This run uses the IHP SG13G2 PDK with a modified .lib file. The gates' delay, capacitance and power values were changed, so the results differ from those of the original IHP SG13G2. The other PDK files (.lef, .gds, wire RC) are unchanged.

==> config.mk <==
export PLATFORM = ihp-sg13g2
export DESIGN_NAME = reg_bus_master
export DESIGN_NICKNAME = d
export VERILOG_FILES = /design/src/rtl/reg_bus_pkg.sv /design/src/rtl/reg_bus_master.sv
export SDC_FILE = /design/constraint.sdc
export NUM_CORES = 1
export LEC_CHECK = 0
export BUFFER_PORTS_ARGS = -buffer_cell sg13g2_buf_2
export CORE_MARGIN = 24
export CORE_UTILIZATION = 25
export DETAILED_ROUTE_END_ITERATION = 8
export LIB_FILES = /design/modified/sg13g2_stdcell_typ_1p20V_25C.lib
export PLACE_DENSITY = 0.5
export SYNTH_ARGS = -nofsm -noshare
export SYNTH_HDL_FRONTEND = slang
export SYNTH_SLANG_ARGS = --single-unit
==> constraint.sdc <==
create_clock -name Clk -period 3.5 [get_ports Clk]
set_input_delay 0.525 -clock Clk [delete_from_list [all_inputs] [get_ports Clk]]
set_output_delay 0.525 -clock Clk [all_outputs]
set_load 0.01 [all_outputs]
==> src/rtl/reg_bus_pkg.sv <==
// Shared definitions for the register-bus initiator: command opcodes, FSM states
// and counter sizing helpers.
package reg_bus_pkg;

  typedef enum logic [1:0] {
    OP_WR   = 2'b00,
    OP_RD   = 2'b01,
    OP_POLL = 2'b10
  } op_e;

  typedef enum logic [2:0] {
    IDLE,
    SETUP,
    STROBE,
    HOLD,
    EVAL,
    GAP,
    RESP
  } state_e;

  // Number of bits needed to hold the value 'value' (at least one).
  function automatic int bits_for(input int value);
    int w;
    w = 1;
    while ((1 << w) <= value) w++;
    return w;
  endfunction

  // The reserved encoding behaves as a plain read.
  function automatic op_e decode_op(input logic [1:0] raw);
    case (raw)
      2'b00:   return OP_WR;
      2'b10:   return OP_POLL;
      default: return OP_RD;
    endcase
  endfunction

endpackage

==> src/rtl/reg_bus_master.sv <==
// Register-bus initiator: turns write/read/poll commands into CSB/WRB/CA/CD_wr
// cycles, captures read data and returns one response per command.
module reg_bus_master
  import reg_bus_pkg::*;
#(
  parameter int SETUP_CYC  = 1,
  parameter int STROBE_CYC = 1,
  parameter int HOLD_CYC   = 1,
  parameter int POLL_MAX   = 16,
  parameter int POLL_GAP   = 2
) (
  input  logic        Clk,
  input  logic        Reset,
  input  logic        cmd_valid,
  output logic        cmd_ready,
  input  logic [1:0]  cmd_op,
  input  logic [7:0]  cmd_addr,
  input  logic [15:0] cmd_data,
  input  logic [15:0] cmd_mask,
  output logic        rsp_valid,
  input  logic        rsp_ready,
  output logic [15:0] rsp_data,
  output logic        rsp_timeout,
  output logic        CSB,
  output logic        WRB,
  output logic [7:0]  CA,
  output logic [15:0] CD_wr,
  input  logic [15:0] CD_rd,
  output logic        busy
);

  localparam int PH_A   = (SETUP_CYC > STROBE_CYC) ? SETUP_CYC : STROBE_CYC;
  localparam int PH_B   = (HOLD_CYC > POLL_GAP) ? HOLD_CYC : POLL_GAP;
  localparam int PH_MAX = (PH_A > PH_B) ? PH_A : PH_B;
  localparam int PH_W   = bits_for(PH_MAX);
  localparam int PC_W   = bits_for(POLL_MAX);

  localparam logic [PH_W-1:0] SETUP_LD  = PH_W'(SETUP_CYC - 1);
  localparam logic [PH_W-1:0] STROBE_LD = PH_W'(STROBE_CYC - 1);
  localparam logic [PH_W-1:0] HOLD_LD   = PH_W'((HOLD_CYC > 0) ? HOLD_CYC - 1 : 0);
  localparam logic [PH_W-1:0] GAP_LD    = PH_W'((POLL_GAP > 0) ? POLL_GAP - 1 : 0);
  localparam logic [PC_W-1:0] POLL_LIM  = PC_W'(POLL_MAX);

  state_e            state;
  state_e            state_next;
  logic [PH_W-1:0]   phase_cnt;
  logic [PH_W-1:0]   load_val;
  logic [PC_W-1:0]   poll_cnt;
  op_e               op_q;
  logic [15:0]       data_q;
  logic [15:0]       mask_q;
  logic [15:0]       rd_q;
  logic              cmd_fire;
  logic              last_phase;
  logic              poll_match;
  logic              poll_exhausted;
  logic              read_edge;

  assign cmd_ready      = (state == IDLE);
  assign busy           = (state != IDLE);
  assign rsp_valid      = (state == RESP);
  assign cmd_fire       = cmd_valid && cmd_ready;
  assign last_phase     = (phase_cnt == '0);
  assign poll_match     = (((rd_q ^ data_q) & mask_q) == '0);
  assign poll_exhausted = (poll_cnt == POLL_LIM);
  assign read_edge      = (state == STROBE) && last_phase && (op_q != OP_WR);

  always_comb begin
    state_next = state;
    case (state)
      IDLE:   if (cmd_valid) state_next = SETUP;
      SETUP:  if (last_phase) state_next = STROBE;
      STROBE: if (last_phase) state_next = (HOLD_CYC > 0) ? HOLD : EVAL;
      HOLD:   if (last_phase) state_next = EVAL;
      EVAL: begin
        if (op_q != OP_POLL || poll_match || poll_exhausted) state_next = RESP;
        else state_next = (POLL_GAP > 0) ? GAP : SETUP;
      end
      GAP:    if (last_phase) state_next = SETUP;
      RESP:   if (rsp_ready) state_next = IDLE;
      default: state_next = IDLE;
    endcase
  end

  // Every timed phase reloads the shared counter on entry and leaves at zero.
  always_comb begin
    load_val = '0;
    case (state_next)
      SETUP:   load_val = SETUP_LD;
      STROBE:  load_val = STROBE_LD;
      HOLD:    load_val = HOLD_LD;
      GAP:     load_val = GAP_LD;
      default: load_val = '0;
    endcase
  end

  // Control: state, phase/poll counters and the bus strobes, registered from next state.
  always_ff @(posedge Clk or posedge Reset) begin
    if (Reset) begin
      state     <= IDLE;
      phase_cnt <= '0;
      poll_cnt  <= '0;
      CSB       <= 1'b1;
      WRB       <= 1'b1;
    end else begin
      state <= state_next;
      if (state_next != state) phase_cnt <= load_val;
      else if (!last_phase) phase_cnt <= phase_cnt - PH_W'(1);
      if (cmd_fire) poll_cnt <= '0;
      else if (read_edge && !poll_exhausted) poll_cnt <= poll_cnt + PC_W'(1);
      CSB <= (state_next != STROBE);
      WRB <= !((state_next == STROBE) && (op_q == OP_WR));
    end
  end

  // Datapath: command latch, bus address/data, read capture and response.
  always_ff @(posedge Clk or posedge Reset) begin
    if (Reset) begin
      op_q        <= OP_RD;
      data_q      <= '0;
      mask_q      <= '0;
      rd_q        <= '0;
      CA          <= '0;
      CD_wr       <= '0;
      rsp_data    <= '0;
      rsp_timeout <= 1'b0;
    end else begin
      if (cmd_fire) begin
        op_q   <= decode_op(cmd_op);
        data_q <= cmd_data;
        mask_q <= cmd_mask;
        CA     <= cmd_addr;
        CD_wr  <= (decode_op(cmd_op) == OP_WR) ? cmd_data : '0;
      end
      if (read_edge) rd_q <= CD_rd;
      if (state == EVAL) begin
        rsp_data    <= (op_q == OP_WR) ? data_q : rd_q;
        rsp_timeout <= (op_q == OP_POLL) && !poll_match && poll_exhausted;
      end
    end
  end

endmodule

==> ihp-sg13g2_excerpts/config.mk <==
# Excerpt of ihp-sg13g2/config.mk
# The design's config.mk overrides what is set with ?=.
export DONT_USE_CELLS += \
sg13g2_lgcp_1 \
sg13g2_sighold \
sg13g2_slgcp_1 \
sg13g2_dfrbp_2
export IO_PLACER_V ?= Metal2
export IO_PLACER_H ?= Metal3
export CORE_MARGIN ?= 17.5
export PLACE_DENSITY ?= 0.65
export MIN_ROUTING_LAYER    ?= Metal2
export MAX_ROUTING_LAYER    ?= Metal5
==> ihp-sg13g2_excerpts/tech.lef <==
# Excerpt of ihp-sg13g2/lef/sg13g2_tech.lef
LAYER Metal1
  TYPE ROUTING ;
  DIRECTION HORIZONTAL ;
  PITCH 0.42 ;
  WIDTH 0.16 ;
END Metal1
LAYER Metal2
  TYPE ROUTING ;
  DIRECTION VERTICAL ;
  PITCH 0.48 ;
  WIDTH 0.20 ;
END Metal2
LAYER Metal3
  TYPE ROUTING ;
  DIRECTION HORIZONTAL ;
  PITCH 0.42 ;
  WIDTH 0.20 ;
END Metal3
LAYER Metal4
  TYPE ROUTING ;
  DIRECTION VERTICAL ;
  PITCH 0.48 ;
  WIDTH 0.20 ;
END Metal4
LAYER Metal5
  TYPE ROUTING ;
  DIRECTION HORIZONTAL ;
  PITCH 0.42 ;
  WIDTH 0.20 ;
END Metal5
# Excerpt of ihp-sg13g2/lef/sg13g2_stdcell.lef
SITE CoreSite
  CLASS CORE ;
  SIZE 0.48 BY 3.78 ;
END CoreSite
==> ihp-sg13g2_excerpts/setRC.tcl <==
# Excerpt of ihp-sg13g2/setRC.tcl
# kohm/um and pF/um, for estimates until the routed wires are extracted.
set_layer_rc -layer Metal2 -resistance 2.53519E-03 -capacitance 1.69121E-04
set_layer_rc -layer Metal3 -resistance 1.54329E-03 -capacitance 1.82832E-04
set_layer_rc -layer Metal4 -resistance 6.31424E-04 -capacitance 1.66454E-04
set_layer_rc -layer Metal5 -resistance 6.84051E-04 -capacitance 8.57431E-05
set_wire_rc -signal -resistance 2.07259E-03 -capacitance 1.73072E-04
set_wire_rc -clock -resistance 2.48603E-03 -capacitance 1.44812E-04
==> ihp-sg13g2_excerpts/modified/cells.lib <==
/* modified .lib (not the original values) */
/* Excerpt of the modified library that the flow read. It holds, for a selection of cell families,
   the type with the most instances after synthesis (run 1). Some cells of the worst setup path
   after synthesis (run 1) are included. Some of that path's arcs have their delay table, with only
   the index points near the path's slews and loads. Where several tables fit an arc's edges, the
   slowest sets its delay; tables that set no delay on this path are left out. The other tables are
   samples, cut to their first index points. Other cells, attributes and tables are omitted. */
/* /design/modified/sg13g2_stdcell_typ_1p20V_25C.lib (modified) */
library (sg13g2_stdcell_typ_1p20V_25C) {
  delay_model : table_lookup;
  capacitive_load_unit (1,pf);
  leakage_power_unit : "1pW";
  time_unit : "1ns";
  voltage_unit : "1V";
  nom_voltage : 1.2;
  power_lut_template (POWER_7x7ds1) {
    variable_1 : input_transition_time;
    variable_2 : total_output_net_capacitance;
  }
  lu_table_template (TIMING_DELAY_7x7ds1) {
    variable_1 : input_net_transition;
    variable_2 : total_output_net_capacitance;
  }
  power_lut_template (passive_POWER_7x1ds1) {
    variable_1 : input_transition_time;
  }
  cell (sg13g2_a21oi_1) {
    area : 9.072;
    cell_leakage_power : 123.635;
    pin (Y) {
      direction : "output";
      function : "!((A1*A2)+B1)";
      timing () {
        related_pin : "A1";
        timing_sense : negative_unate;
        timing_type : combinational;
        cell_rise (TIMING_DELAY_7x7ds1) {
          index_1 ("0.0186, 0.0966, 0.174");
          index_2 ("0.001, 0.0234, 0.039");
          values ( \
            "0.0473793, 0.18049, 0.271423", \
            "0.0733743, 0.213274, 0.304635", \
            "0.087604, 0.240837, 0.333361" \
          );
        }
      }
    }
    pin (A1) {
      direction : "input";
      capacitance : 0.00322489;
      rise_capacitance : 0.00319493;
      fall_capacitance : 0.00325485;
    }
    pin (A2) {
      direction : "input";
      capacitance : 0.00326295;
      rise_capacitance : 0.00331253;
      fall_capacitance : 0.00321338;
    }
    pin (B1) {
      direction : "input";
      capacitance : 0.00307977;
      rise_capacitance : 0.00315522;
      fall_capacitance : 0.00300434;
    }
  }
  cell (sg13g2_and2_1) {
    area : 9.072;
    cell_leakage_power : 111.464;
    pin (X) {
      direction : "output";
      function : "(A*B)";
      timing () {
        related_pin : "A";
        timing_sense : positive_unate;
        timing_type : combinational;
        cell_rise (TIMING_DELAY_7x7ds1) {
          index_1 ("0.0186, 0.0966, 0.174");
          index_2 ("0.001, 0.0234, 0.039");
          values ( \
            "0.052375, 0.106715, 0.14124", \
            "0.0778049, 0.132914, 0.167379", \
            "0.0944927, 0.150254, 0.184898" \
          );
        }
      }
    }
    pin (A) {
      direction : "input";
      capacitance : 0.0029748;
      rise_capacitance : 0.00297691;
      fall_capacitance : 0.00297267;
    }
    pin (B) {
      direction : "input";
      capacitance : 0.00296726;
      rise_capacitance : 0.00302971;
      fall_capacitance : 0.00290481;
    }
  }
  cell (sg13g2_buf_1) {
    area : 7.2576;
    pin (X) {
      direction : "output";
      function : "A";
      timing () {
        related_pin : "A";
        timing_sense : positive_unate;
        timing_type : combinational;
        cell_rise (TIMING_DELAY_7x7ds1) {
          index_1 ("0.0186, 0.0966");
          index_2 ("0.001, 0.0234");
          values ( \
            "0.0298205, 0.069189", \
            "0.0497846, 0.0895368" \
          );
        }
      }
    }
    pin (A) {
      direction : "input";
      capacitance : 0.00205968;
      rise_capacitance : 0.00208638;
      fall_capacitance : 0.00203299;
    }
  }
  cell (sg13g2_buf_2) {
    area : 9.072;
    cell_leakage_power : 165.206;
    pin (X) {
      direction : "output";
      function : "A";
      timing () {
        related_pin : "A";
        timing_sense : positive_unate;
        timing_type : combinational;
        cell_rise (TIMING_DELAY_7x7ds1) {
          index_1 ("0.0186, 0.0966, 0.174");
          index_2 ("0.001, 0.0468, 0.078, 0.1296");
          values ( \
            "0.033641, 0.0757212, 0.10198, 0.145151", \
            "0.056105, 0.0988338, 0.125064, 0.168205", \
            "0.0706398, 0.114257, 0.140528, 0.183722" \
          );
        }
      }
    }
    pin (A) {
      direction : "input";
      capacitance : 0.00238353;
      rise_capacitance : 0.00242333;
      fall_capacitance : 0.00234372;
    }
  }
  cell (sg13g2_dfrbpq_1) {
    area : 48.9888;
    cell_leakage_power : 403.308;
    pin (Q) {
      direction : "output";
      function : "IQ";
      timing () {
        related_pin : "CLK";
        timing_sense : non_unate;
        timing_type : rising_edge;
        cell_rise (TIMING_DELAY_7x7ds1) {
          index_1 ("0.0186, 0.0966, 0.174");
          index_2 ("0.001, 0.0234");
          values ( \
            "0.0953503, 0.135149", \
            "0.118269, 0.158418", \
            "0.133927, 0.174003" \
          );
        }
      }
    }
    pin (CLK) {
      direction : "input";
      capacitance : 0.00354519;
      rise_capacitance : 0.00380077;
      fall_capacitance : 0.00324701;
      internal_power () {
        rise_power (passive_POWER_7x1ds1) {
          index_1 ("0.0186, 0.0966");
          values ( \
            "0.0142504, 0.013752" \
          );
        }
      }
    }
    pin (D) {
      direction : "input";
      capacitance : 0.00181711;
      rise_capacitance : 0.0018042;
      fall_capacitance : 0.00183004;
    }
    pin (RESET_B) {
      direction : "input";
      capacitance : 0.00651092;
      rise_capacitance : 0.00652364;
      fall_capacitance : 0.00650033;
    }
    ff (IQ,IQN) {
      clear : "RESET_B'";
      clocked_on : "CLK";
      next_state : "D";
    }
  }
  cell (sg13g2_inv_1) {
    area : 5.4432;
    cell_leakage_power : 45.3623;
    pin (Y) {
      direction : "output";
      function : "!(A)";
      timing () {
        related_pin : "A";
        timing_sense : negative_unate;
        timing_type : combinational;
        cell_rise (TIMING_DELAY_7x7ds1) {
          index_1 ("0.0186, 0.0966, 0.174");
          index_2 ("0.001, 0.0234, 0.039");
          values ( \
            "0.0195365, 0.0806521, 0.12173", \
            "0.0378417, 0.12101, 0.163725", \
            "0.0469863, 0.152978, 0.200675" \
          );
        }
      }
    }
    pin (A) {
      direction : "input";
      capacitance : 0.00301082;
      rise_capacitance : 0.00306516;
      fall_capacitance : 0.0029565;
    }
  }
  cell (sg13g2_mux2_1) {
    area : 18.144;
    cell_leakage_power : 204.461;
    pin (X) {
      direction : "output";
      function : "(!S*A0)+(S*A1)";
      timing () {
        related_pin : "S";
        timing_sense : negative_unate;
        timing_type : combinational;
        when : "(A0 * !A1)";
        cell_fall (TIMING_DELAY_7x7ds1) {
          index_1 ("0.0186, 0.0966, 0.174");
          index_2 ("0.001, 0.0234, 0.039");
          values ( \
            "0.146923, 0.216965, 0.25526", \
            "0.182312, 0.252277, 0.290701", \
            "0.204862, 0.274702, 0.313284" \
          );
        }
      }
      internal_power () {
        related_pin : "S";
        rise_power (POWER_7x7ds1) {
          index_1 ("0.0186, 0.0966, 0.174");
          index_2 ("0.001, 0.0234");
          values ( \
            "0.0145228, 0.0151318", \
            "0.0143767, 0.0149548", \
            "0.0143268, 0.0147916" \
          );
        }
      }
    }
    pin (A0) {
      direction : "input";
      capacitance : 0.00369813;
      rise_capacitance : 0.0037546;
      fall_capacitance : 0.00364165;
    }
    pin (A1) {
      direction : "input";
      capacitance : 0.00383653;
      rise_capacitance : 0.00389278;
      fall_capacitance : 0.00378029;
    }
    pin (S) {
      direction : "input";
      capacitance : 0.00671691;
      rise_capacitance : 0.00677846;
      fall_capacitance : 0.00665536;
    }
  }
  cell (sg13g2_nand3_1) {
    area : 9.072;
    cell_leakage_power : 62.7731;
    pin (Y) {
      direction : "output";
      function : "!(A*B*C)";
      timing () {
        related_pin : "A";
        timing_sense : negative_unate;
        timing_type : combinational;
        cell_rise (TIMING_DELAY_7x7ds1) {
          index_1 ("0.0186, 0.0966");
          index_2 ("0.001, 0.0234");
          values ( \
            "0.0176768, 0.0616772", \
            "0.034013, 0.0913339" \
          );
        }
      }
    }
    pin (A) {
      direction : "input";
      capacitance : 0.00296616;
      rise_capacitance : 0.00300321;
      fall_capacitance : 0.00292911;
    }
    pin (B) {
      direction : "input";
      capacitance : 0.00309977;
      rise_capacitance : 0.00320836;
      fall_capacitance : 0.00299119;
    }
    pin (C) {
      direction : "input";
      capacitance : 0.00306855;
      rise_capacitance : 0.00319326;
      fall_capacitance : 0.00294383;
    }
  }
  cell (sg13g2_nor2_1) {
    area : 7.2576;
    cell_leakage_power : 99.5082;
    pin (Y) {
      direction : "output";
      function : "!(A+B)";
      timing () {
        related_pin : "A";
        timing_sense : negative_unate;
        timing_type : combinational;
        cell_rise (TIMING_DELAY_7x7ds1) {
          index_1 ("0.0186, 0.0966, 0.174");
          index_2 ("0.001, 0.0234, 0.039");
          values ( \
            "0.030622, 0.126229, 0.191768", \
            "0.0478957, 0.148949, 0.214708", \
            "0.0572816, 0.168773, 0.235371" \
          );
        }
      }
    }
    pin (A) {
      direction : "input";
      capacitance : 0.00282783;
      rise_capacitance : 0.00280133;
      fall_capacitance : 0.00285434;
    }
    pin (B) {
      direction : "input";
      capacitance : 0.00271473;
      rise_capacitance : 0.00278328;
      fall_capacitance : 0.00264617;
    }
  }
  cell (sg13g2_o21ai_1) {
    area : 9.072;
    cell_leakage_power : 98.7792;
    pin (Y) {
      direction : "output";
      function : "!((A1+A2)*B1)";
      timing () {
        related_pin : "A1";
        timing_sense : negative_unate;
        timing_type : combinational;
        cell_rise (TIMING_DELAY_7x7ds1) {
          index_1 ("0.0186, 0.0966, 0.174");
          index_2 ("0.001, 0.0234, 0.039");
          values ( \
            "0.0588205, 0.196792, 0.291266", \
            "0.0839065, 0.225308, 0.320031", \
            "0.100218, 0.249713, 0.344783" \
          );
        }
      }
    }
    pin (A1) {
      direction : "input";
      capacitance : 0.00438302;
      rise_capacitance : 0.00450343;
      fall_capacitance : 0.0042626;
    }
    pin (A2) {
      direction : "input";
      capacitance : 0.00434278;
      rise_capacitance : 0.0045858;
      fall_capacitance : 0.00409976;
    }
    pin (B1) {
      direction : "input";
      capacitance : 0.00417252;
      rise_capacitance : 0.00428951;
      fall_capacitance : 0.00405553;
    }
  }
  cell (sg13g2_or3_1) {
    area : 12.7008;
    cell_leakage_power : 112.169;
    pin (X) {
      direction : "output";
      function : "(A+B+C)";
      timing () {
        related_pin : "A";
        timing_sense : positive_unate;
        timing_type : combinational;
        cell_rise (TIMING_DELAY_7x7ds1) {
          index_1 ("0.0186, 0.0966, 0.174");
          index_2 ("0.001, 0.0234, 0.039");
          values ( \
            "0.0419617, 0.0859281, 0.11434", \
            "0.0685373, 0.11276, 0.141146", \
            "0.0866053, 0.131538, 0.159899" \
          );
        }
      }
    }
    pin (A) {
      direction : "input";
      capacitance : 0.00254235;
      rise_capacitance : 0.00255271;
      fall_capacitance : 0.00253199;
    }
    pin (B) {
      direction : "input";
      capacitance : 0.00247708;
      rise_capacitance : 0.00251309;
      fall_capacitance : 0.00244106;
    }
    pin (C) {
      direction : "input";
      capacitance : 0.00235502;
      rise_capacitance : 0.0024494;
      fall_capacitance : 0.00226064;
    }
  }
  cell (sg13g2_xor2_1) {
    area : 14.5152;
    cell_leakage_power : 114.587;
    pin (X) {
      direction : "output";
      function : "(A^B)";
      timing () {
        related_pin : "A";
        timing_sense : non_unate;
        timing_type : combinational;
        cell_rise (TIMING_DELAY_7x7ds1) {
          index_1 ("0.0186, 0.0966");
          index_2 ("0.001, 0.0234");
          values ( \
            "0.0610752, 0.198294", \
            "0.0908332, 0.232718" \
          );
        }
      }
      internal_power () {
        related_pin : "B";
        rise_power (POWER_7x7ds1) {
          index_1 ("0.0186, 0.0966, 0.174");
          index_2 ("0.001, 0.0234, 0.039");
          values ( \
            "0.0137299, 0.0129209, 0.0125026", \
            "0.0123834, 0.0122761, 0.0120059", \
            "0.0120827, 0.0121236, 0.0119253" \
          );
        }
      }
    }
    pin (A) {
      direction : "input";
      capacitance : 0.00626234;
      rise_capacitance : 0.00633688;
      fall_capacitance : 0.0061878;
    }
    pin (B) {
      direction : "input";
      capacitance : 0.00559781;
      rise_capacitance : 0.00568628;
      fall_capacitance : 0.00550935;
    }
  }
}
Results with the modified .lib:
=== The excerpt's cells in the synthesized netlist (run 1) ===
{| class="wikitable"
|+ Cells by type
! cell !! count !! area of all instances (µm²)
|-
| dfrbpq_1 || 103 || 5,045.8
|-
| mux2_1 || 86 || 1,560.4
|-
| o21ai_1 || 26 || 235.9
|-
| inv_1 || 21 || 114.3
|-
| xor2_1 || 20 || 290.3
|-
| nand3_1 || 19 || 172.4
|-
| nor2_1 || 13 || 94.3
|-
| a21oi_1 || 9 || 81.6
|-
| buf_2 || 9 || 81.6
|-
| buf_1 || 8 || 58.1
|-
| and2_1 || 5 || 45.4
|-
| or3_1 || 2 || 25.4
|-
| types not in the excerpt (15) || 52 || 545.8
|-
| all cells || 373 || 8,351.4
|}

=== Cell delays on the worst setup path before layout (run 1) ===
No wires, ideal clock.

* Path type: input port to flip-flop
* Arrival at the input port: 0.5250 ns

{| class="wikitable"
|+ Arcs
! cell !! timing arc !! transitions !! input transition (ns) !! output load (pF) !! arc delay (ns)
|-
| and2_1 || A to X || rise to rise || 0.0000 || 0.0021 || 0.0489
|-
| buf_1 || A to X || rise to rise || 0.0199 || 0.0161 || 0.0568
|-
| buf_2 || A to X || rise to rise || 0.0449 || 0.0678 || 0.1012
|-
| mux2_1 || S to X || rise to fall || 0.0879 || 0.0018 || 0.1810
|}

* Data arrival time: 0.9128 ns
* Required time: 3.4251 ns
* Slack: 2.5123 ns

Results with the modified .lib:
==> results of run 1 <==
[power by group]
part           internal (mW)  switching (mW)
clock network          0.926           0.378
logic                   1.11           0.645
registers               3.06           0.272
total                   5.10            1.29
[cell families (layout without fill, tap and decap cells)]
family                    after synthesis  count (layout)  synth area share
and+or+nand+nor                        78              78            0.0856
xor gates and xnor gates               20              20            0.0348
buffers and inverters                  41             195            0.0367
muxes                                  86              86             0.187
AOI/OAI and AO/OA                      45              45            0.0519
DFF                                   103             103             0.604
[metal layers]
metal,GRT usage,vias up,part of all wire
Metal1,-,1677,-
Metal2,0.107,1457,0.51
Metal3,0.0832,16,0.49
Metal4,0,0,0.0018
Metal5,0,-,0
[synth_stat cells]
| cell type | n |
|---|---|
| nand2b_1 | 5 |
| buf_2 | 9 |
| dfrbpq_1 | 103 |
| or3_1 | 2 |
| nand3_1 | 19 |
| nand2_1 | 11 |
| nand3b_1 | 3 |
| inv_1 | 21 |
| or2_1 | 2 |
| nor3_1 | 2 |
| nand4_1 | 4 |
| nor2b_1 | 8 |
| nor3_2 | 1 |
| a22oi_1 | 8 |
| a21oi_1 | 9 |
| o21ai_1 | 26 |
| buf_4 | 2 |
| nor4_2 | 1 |
| and3_1 | 1 |
| nor4_1 | 1 |
| mux2_1 | 86 |
| nor2_1 | 13 |
| buf_8 | 1 |
| xor2_1 | 20 |
| and2_1 | 5 |
| buf_1 | 8 |
| a221oi_1 | 2 |
[worst max path at each step]
stage / endpoint / slack, ns
after floorplan: CA[0] / 0.85
after global placement: data_q[0] / 2.06
after detailed placement: rd_q[0] / 2.02
after CTS: rsp_data[9] / 2.19
after global routing: rsp_data[11] / 2.10
final: rd_q[0] / 2.20
[cell type report]
cell class / instances / area, um^2 / area share
Inverter: 21 / 114 / 0.0111
Timing Repair Buffer: 148 / 1270 / 0.123
Multi-Input combinational cell: 229 / 3000 / 0.291
Clock buffer: 26 / 880 / 0.0854
Sequential cell: 103 / 5050 / 0.490
[critical path, delay by kind of cell]
| family | cells | cell delay, ns |
|---|---|---|
| buffers and inverters | 7 | 0.82 |
[flip-flops by register name, indices dropped and copies added, names as in the netlist]
name,flops
CA,8
CD_wr,16
CSB,1
WRB,1
data_q,16
mask_q,16
op_q,2
phase_cnt,2
poll_cnt,5
rd_q,16
rsp_data,16
rsp_timeout,1
state,3
[stage by stage]
| step | utilization | hold slack (ns) | cell area (um^2) | std cells |
|---|---|---|---|---|
| after floorplan | - | 0.188 | 8350 | 373 |
| after detailed placement | 0.291 | 0.196 | 9430 | 501 |
| after global routing | 0.318 | 0.210 | 10300 | 527 |
| final | 0.318 | 0.198 | 10300 | 527 |
| after CTS | 0.318 | 0.200 | 10300 | 527 |
| after global placement | 0.291 | 0.193 | 9430 | 501 |
==> flow_summary.json, run 1 <==
{
  "final_cell_mix": "buf_2 (107), dfrbpq_1 (103), mux2_1 (86)",
  "yosysUniqueCellTypes": 27,
  "synth_top_cell_area_share": 0.604,
  "arrival_ns": 1.36,
  "drv_fanout": 1,
  "cts_setup_buffers": 0,
  "fin_tns_setup_ns": 0,
  "drive_gt1_frac": 0.256,
  "die_h_um": 231,
  "netlist_top_cells_area": "dfrbpq_1 (60%), mux2_1 (19%), xor2_1 (3.5%), o21ai_1 (2.8%), nand3_1 (2.1%)",
  "hp-class": "flop to flop",
  "yosysTopAreaCell": "dfrbpq_1",
  "cts_root_buf": "buf_8",
  "hpwl_um": 15000,
  "max_slew_margin": 0.839,
  "vias": 3150,
  "pre_cts_slack_ns": 2.02,
  "die_width_um": 231,
  "end_kind": "async pin",
  "critPathRequiredTime_ns": 3.56,
  "drtPass1Iterations": 4,
  "crit_start": "Reset",
  "post_drt_via_cell_ratio": 5.98,
  "critPathLaunchType": "input pin",
  "wl_metal2_um": 9500,
  "reg2reg_slack_ns": 2.23,
  "htree_num_levels": 4,
  "grt_overflow_total": 0,
  "cp_cell_sequence": "buf_2, inv_1, buf_1, buf_1, buf_1, buf_1, buf_1",
  "cts_inserted_buffers": 17,
  "violations": "max-fanout violations",
  "grt_pass1_wl_um": 27500,
  "fmax_mhz": 772,
  "critPathMaxFanout": 8,
  "holdBufCountCts": 0,
  "synthesis.area_um2": 8350,
  "taps": 0,
  "finalSetupViolCount": 0,
  "syn_inst": 373,
  "ant_nets": 0,
  "clock_sinks": 103,
  "synth.net_count": 435,
  "cts_tree": "built",
  "fin_crit_ns": 1.30,
  "worst_hold_path.endpoint": "rsp_timeout",
  "wl_metal4_um": 33,
  "clockBufferDepth": 2,
  "avgRoutedWirePerCell_um": 35.3,
  "routed_wl_um": 18600,
  "leakagePower_nw": 1080,
  "holdPathStages": 2,
  "gp_congestion": 0.546,
  "grt_pass1_vias": 3642,
  "drv_slew": 0,
  "hold_viol_final": 0,
  "worst_slack_ns": 2.20,
  "nFillCells": 2117,
  "rsz0062_at_grt": "no",
  "power.density_nw_per_um2": 621,
  "cpMostUsedCell": "buf_1",
  "cap_violations": 0,
  "first_iter_violations": 141,
  "grt.total_usage": 0.0471,
  "avgSynthCellArea_um2": 22.4,
  "route.metal3.wl_um": 9060,
  "yosysWarnings": 1,
  "grt_max_degree": 17,
  "vdd_drop_max_v": 0.00505,
  "skew_ns": 0.00488,
  "worst-slew-pin-transition_ns": 0.403,
  "io_buffers": 107,
  "layout_commonest_cell": "buf_2",
  "r2r-end": "rsp_data[14]",
  "crit_path_top_delay_cell": "buf_1",
  "ff2ff_path_depth": 5,
  "rr_startpoint": "op_q[0]",
  "postCtsResizedCells": 0,
  "antenna_cells": 0,
  "die_area_um2": 53300,
  "nets": 582,
  "synth-seq-cells": 103,
  "initial_core_util": 0.258,
  "clk_latency_ns": 0.16,
  "crit_type": "input pin to async pin",
  "rows": 47,
  "core_area_um2": 32400,
  "total_power_mw": 6.40,
  "areaGrowthSynthToFinish_pct": 23.4,
  "antenna_found_initial": 0,
  "ys_seq_area_frac": 0.604,
  "worstHoldStart": "rsp_timeout",
  "ios": 108,
  "status": "finished with violations",
  "min_period_over_period": 0.370,
  "clk_pin_slew_worst_paths_ns": 0.02,
  "slowest_delay_ns": 0.17,
  "drcViolationCount": 0
}
Power figures use the tool's default switching activity.
==> run 2: changes to the inputs <==
==> constraint.sdc (replaced) <==
create_clock -name Clk -period 1.3 [get_ports Clk]
set_input_delay 0.195 -clock Clk [delete_from_list [all_inputs] [get_ports Clk]]
set_output_delay 0.195 -clock Clk [all_outputs]
set_load 0.01 [all_outputs]
Results with the modified .lib:
==> flow_summary.json, run 2 (same netlist as run 1, synthesis figures left out) <==
{
  "status": "finished with violations",
  "core_area_um2": 32400,
  "dp_cells": 504,
  "antenna_found_initial": 0,
  "die_width_um": 231,
  "violations": "max-fanout violations",
  "wl_metal2_um": 9320,
  "gp_congestion": 0.533,
  "pre_cts_slack_ns": 0.326,
  "clockBufferDepth": 2,
  "hp-class": "input pin to flop",
  "end_kind": "flop",
  "nets": 585,
  "grt_pass1_vias": 3636,
  "final_core_util": 0.320,
  "drv_slew": 0,
  "cts_tree": "built",
  "vias": 3225,
  "whs_ns": 0.149,
  "skew_ns": 0.00817,
  "clk_pin_slew_worst_paths_ns": 0.02,
  "grt.total_usage": 0.0473,
  "arrival_ns": 1.07,
  "critPathLaunchType": "flop",
  "grt_overflow_total": 0,
  "drcViolationCount": 0,
  "ios": 108,
  "layout_commonest_cell": "buf_2",
  "vdd_drop_max_v": 0.0196,
  "fin_crit_ns": 0.986,
  "nFillCells": 2085,
  "final_cell_mix": "buf_2 (114), dfrbpq_1 (103), mux2_1 (86)",
  "placed_area_um2": 9480,
  "total_power_mw": 17.2,
  "grt_pass1_wl_um": 27700,
  "seq_area_um2": 5050,
  "drtPass1Iterations": 4,
  "drv_fanout": 1,
  "stdcell_count": 530,
  "hold_viol_final": 0,
  "taps": 0,
  "hpwl_um": 15300,
  "critPathMaxFanout": 8,
  "htree_num_levels": 4,
  "ant_nets": 0,
  "rows": 47,
  "route.metal3.wl_um": 9460,
  "fin_tns_setup_ns": 0,
  "io_buffers": 107,
  "clk_latency_ns": 0.17,
  "design_area_um2": 10400,
  "postCtsResizedCells": 0,
  "die_area_um2": 53300,
  "holdBufCountCts": 0,
  "initial_core_util": 0.258,
  "cap_violations": 0,
  "grt_max_degree": 17,
  "avgRoutedWirePerCell_um": 35.6,
  "drive_gt1_frac": 0.274,
  "cts_root_buf": "buf_8",
  "worst_slack_ns": 0.314,
  "fmax_mhz": 1010,
  "die_h_um": 231,
  "antenna_cells": 0,
  "clock_sinks": 103,
  "post_drt_via_cell_ratio": 6.08,
  "routed_wl_um": 18900,
  "cts_setup_buffers": 0,
  "finalSetupViolCount": 0,
  "crit_type": "flop to flop",
  "power.density_nw_per_um2": 1660,
  "cts_inserted_buffers": 17,
  "rsz0062_at_grt": "no",
  "areaGrowthSynthToFinish_pct": 24.1,
  "critPathRequiredTime_ns": 1.38,
  "worst-slew-pin-transition_ns": 0.344,
  "first_iter_violations": 151,
  "wl_metal4_um": 109,
  "multiInputGateArea_um2": 3000,
  "max_slew_margin": 0.863,
  "leakagePower_nw": 1090,
  "min_period_over_period": 0.759
}
-- run 2: changes by cell type in the layout (fill, tap and decap cells not counted), sizes merged --
cell / before / now
buf: 174 / 177
-- run 2: worst paths after layout --
kind | startpoint | end | slack [ns] | depth (start not counted)
worst max register to register | state[2] | rsp_data[8] | 0.31 | 5
worst min-delay path | cmd_data[3] | CD_wr[3] | 0.15 | 3
min in group asynchronous | Reset | data_q[13] | 0.20 | 2
worst max-delay path | state[2] | rsp_data[8] | 0.31 | 5
max in group asynchronous | Reset | WRB | 0.76 | 4
worst min register to register | CD_wr[3] | CD_wr[3] | 0.20 | 2
-- run 2: report_power, final --
part	total (mW)	switching, mW	internal, mW
logic	4.73	1.71	3.02
clock network	3.51	1.02	2.49
registers	8.99	0.736	8.25
-- run 2: routing by layer --
layer,vias to the layer above,part of all wire,GRT usage
Metal5,-,0,0
Metal4,0,0.0058,0
Metal3,23,0.50,0.0848
Metal2,1513,0.49,0.106
Metal1,1689,-,-
-- run 2: critical path: stages, from the launching register on --
cell,delay (ns)
dfrbpq_1,0.14
buf_1,0.09
nor2b_1,0.11
nor2b_1,0.21
buf_2,0.15
mux2_1,0.20
-- run 2: cell type report --
class	instances	area share
multi-input cells	229	0.289
flip-flops and latches	103	0.487
repair buffers	151	0.127
clock buffers	26	0.0849
inverters	21	0.0116
==> run 3: changes to the inputs <==
==> constraint.sdc (replaced) <==
create_clock -name Clk -period 1 [get_ports Clk]
set_input_delay 0.15 -clock Clk [delete_from_list [all_inputs] [get_ports Clk]]
set_output_delay 0.15 -clock Clk [all_outputs]
set_load 0.01 [all_outputs]
Results with the modified .lib:
==> flow_summary.json, run 3 (same netlist as run 1, synthesis figures left out) <==
{
  "finalSetupViolCount": 0,
  "cpMostUsedCell": "buf_1",
  "cts_tree": "built",
  "use_metal4": 0.000563,
  "fmax_mhz": 1170,
  "drv_slew": 0,
  "grt_max_degree": 17,
  "antenna_cells": 0,
  "critPathRequiredTime_ns": 1.09,
  "die_area_um2": 53300,
  "ant_nets": 0,
  "cp_top_family": "simple AND/OR/NAND/NOR gates",
  "crit_path_top_delay_cell": "dfrbpq_1",
  "grt_pass1_vias": 3670,
  "clk_latency_ns": 0.16,
  "die_h_um": 231,
  "grt.total_usage": 0.0491,
  "grt_overflow_total": 0,
  "rows": 47,
  "vdd_drop_max_v": 0.0146,
  "io_buffers": 107,
  "areaGrowthSynthToFinish_pct": 25.3,
  "violations": "max-fanout violations",
  "drcViolationCount": 0,
  "leakagePower_nw": 1080,
  "drv_fanout": 1,
  "postCtsResizedCells": 0,
  "post_drt_via_cell_ratio": 5.98,
  "critPathLaunchType": "flop",
  "hp-class": "input pin to flop",
  "fin_tns_setup_ns": 0,
  "metal3_usage": 0.0890,
  "initial_core_util": 0.258,
  "max_slew_margin": 0.864,
  "rsz0062_at_grt": "no",
  "cts_setup_buffers": 0,
  "gr-usage-metal2": 0.109,
  "pre_cts_slack_ns": 0.0547,
  "worst-slew-pin-transition_ns": 0.341,
  "cp_cell_sequence": "nor2b_2, nor4_2, buf_1, buf_1, nand2_1, xor2_1, nor2_1",
  "skew_ns": 0.00408,
  "min_period_over_period": 0.858,
  "worst_slack_ns": 0.142,
  "ios": 108,
  "drtPass1Iterations": 4,
  "hpwl_um": 15500,
  "first_iter_violations": 116,
  "crit_type": "flop to flop",
  "dp_cells": 512,
  "clk_pin_slew_worst_paths_ns": 0.02,
  "grt_busiest_layer": "Metal2",
  "cts_inserted_buffers": 17,
  "htree_num_levels": 4,
  "arrival_ns": 0.94,
  "core_area_um2": 32400,
  "end_kind": "flop",
  "final_cell_mix": "buf_2 (122), dfrbpq_1 (103), mux2_1 (86)",
  "die_width_um": 231,
  "power.density_nw_per_um2": 2160,
  "drive_gt1_frac": 0.290,
  "layout_commonest_cell": "buf_2",
  "holdBufCountCts": 0,
  "slowest_delay_ns": 0.13,
  "vias": 3216,
  "routed_wl_um": 19300,
  "avgRoutedWirePerCell_um": 35.9,
  "cap_violations": 0,
  "cts_root_buf": "buf_8",
  "path_buf_inv": 2,
  "taps": 0,
  "clock_sinks": 103,
  "antenna_found_initial": 0,
  "status": "finished with violations",
  "fin_crit_ns": 0.858,
  "stdcell_count": 538,
  "grt_pass1_wl_um": 28500,
  "hold_viol_final": 0,
  "critPathMaxFanout": 6,
  "gp_congestion": 0.537,
  "clockBufferDepth": 2,
  "nets": 593
}
-- run 3: layout make-up --
class	count	area [um^2]
Clock buffer	26	880
Inverter	21	120
Multi-Input combinational cell	229	3010
Timing Repair Buffer	159	1410
Sequential cell	103	5050
Fill cell	2125	21900
-- run 3: layer usage --
layer / vias to the layer above / wire length (um)
Metal3: 37 / 9610
Metal4: 0 / 192
Metal5: - / 0
Metal1: 1696 / -
Metal2: 1483 / 9520
-- run 3: through the flow --
stage	cell area (um^2)	power, mW	hold WS, ns	utilization
finish	10500	22.6	0.103	0.323
detailed placement	9570	18.1	0.197	0.295
floorplan	8360	16.1	0.188	-
global placement	9570	18.0	0.198	0.295
global route	10500	23.5	0.0923	0.323
CTS	10500	22.8	0.0914	0.323
-- run 3: final timing paths --
check	from	end	slack [ns]	cells past startpoint
min in group asynchronous	Reset	rsp_data[14]	0.23	3
max reg2reg	op_q[0]	poll_cnt[1]	0.14	7
max in group asynchronous	Reset	CA[1]	0.57	4
min reg2reg	rsp_timeout	rsp_timeout	0.19	2
max	op_q[0]	poll_cnt[1]	0.14	7
min	cmd_op[0]	op_q[0]	0.10	2
-- run 3: where the power goes --
part | internal, mW | switching (mW)
clock | 3.24 | 1.33
combinational | 4.03 | 2.28
sequential | 10.7 | 0.971
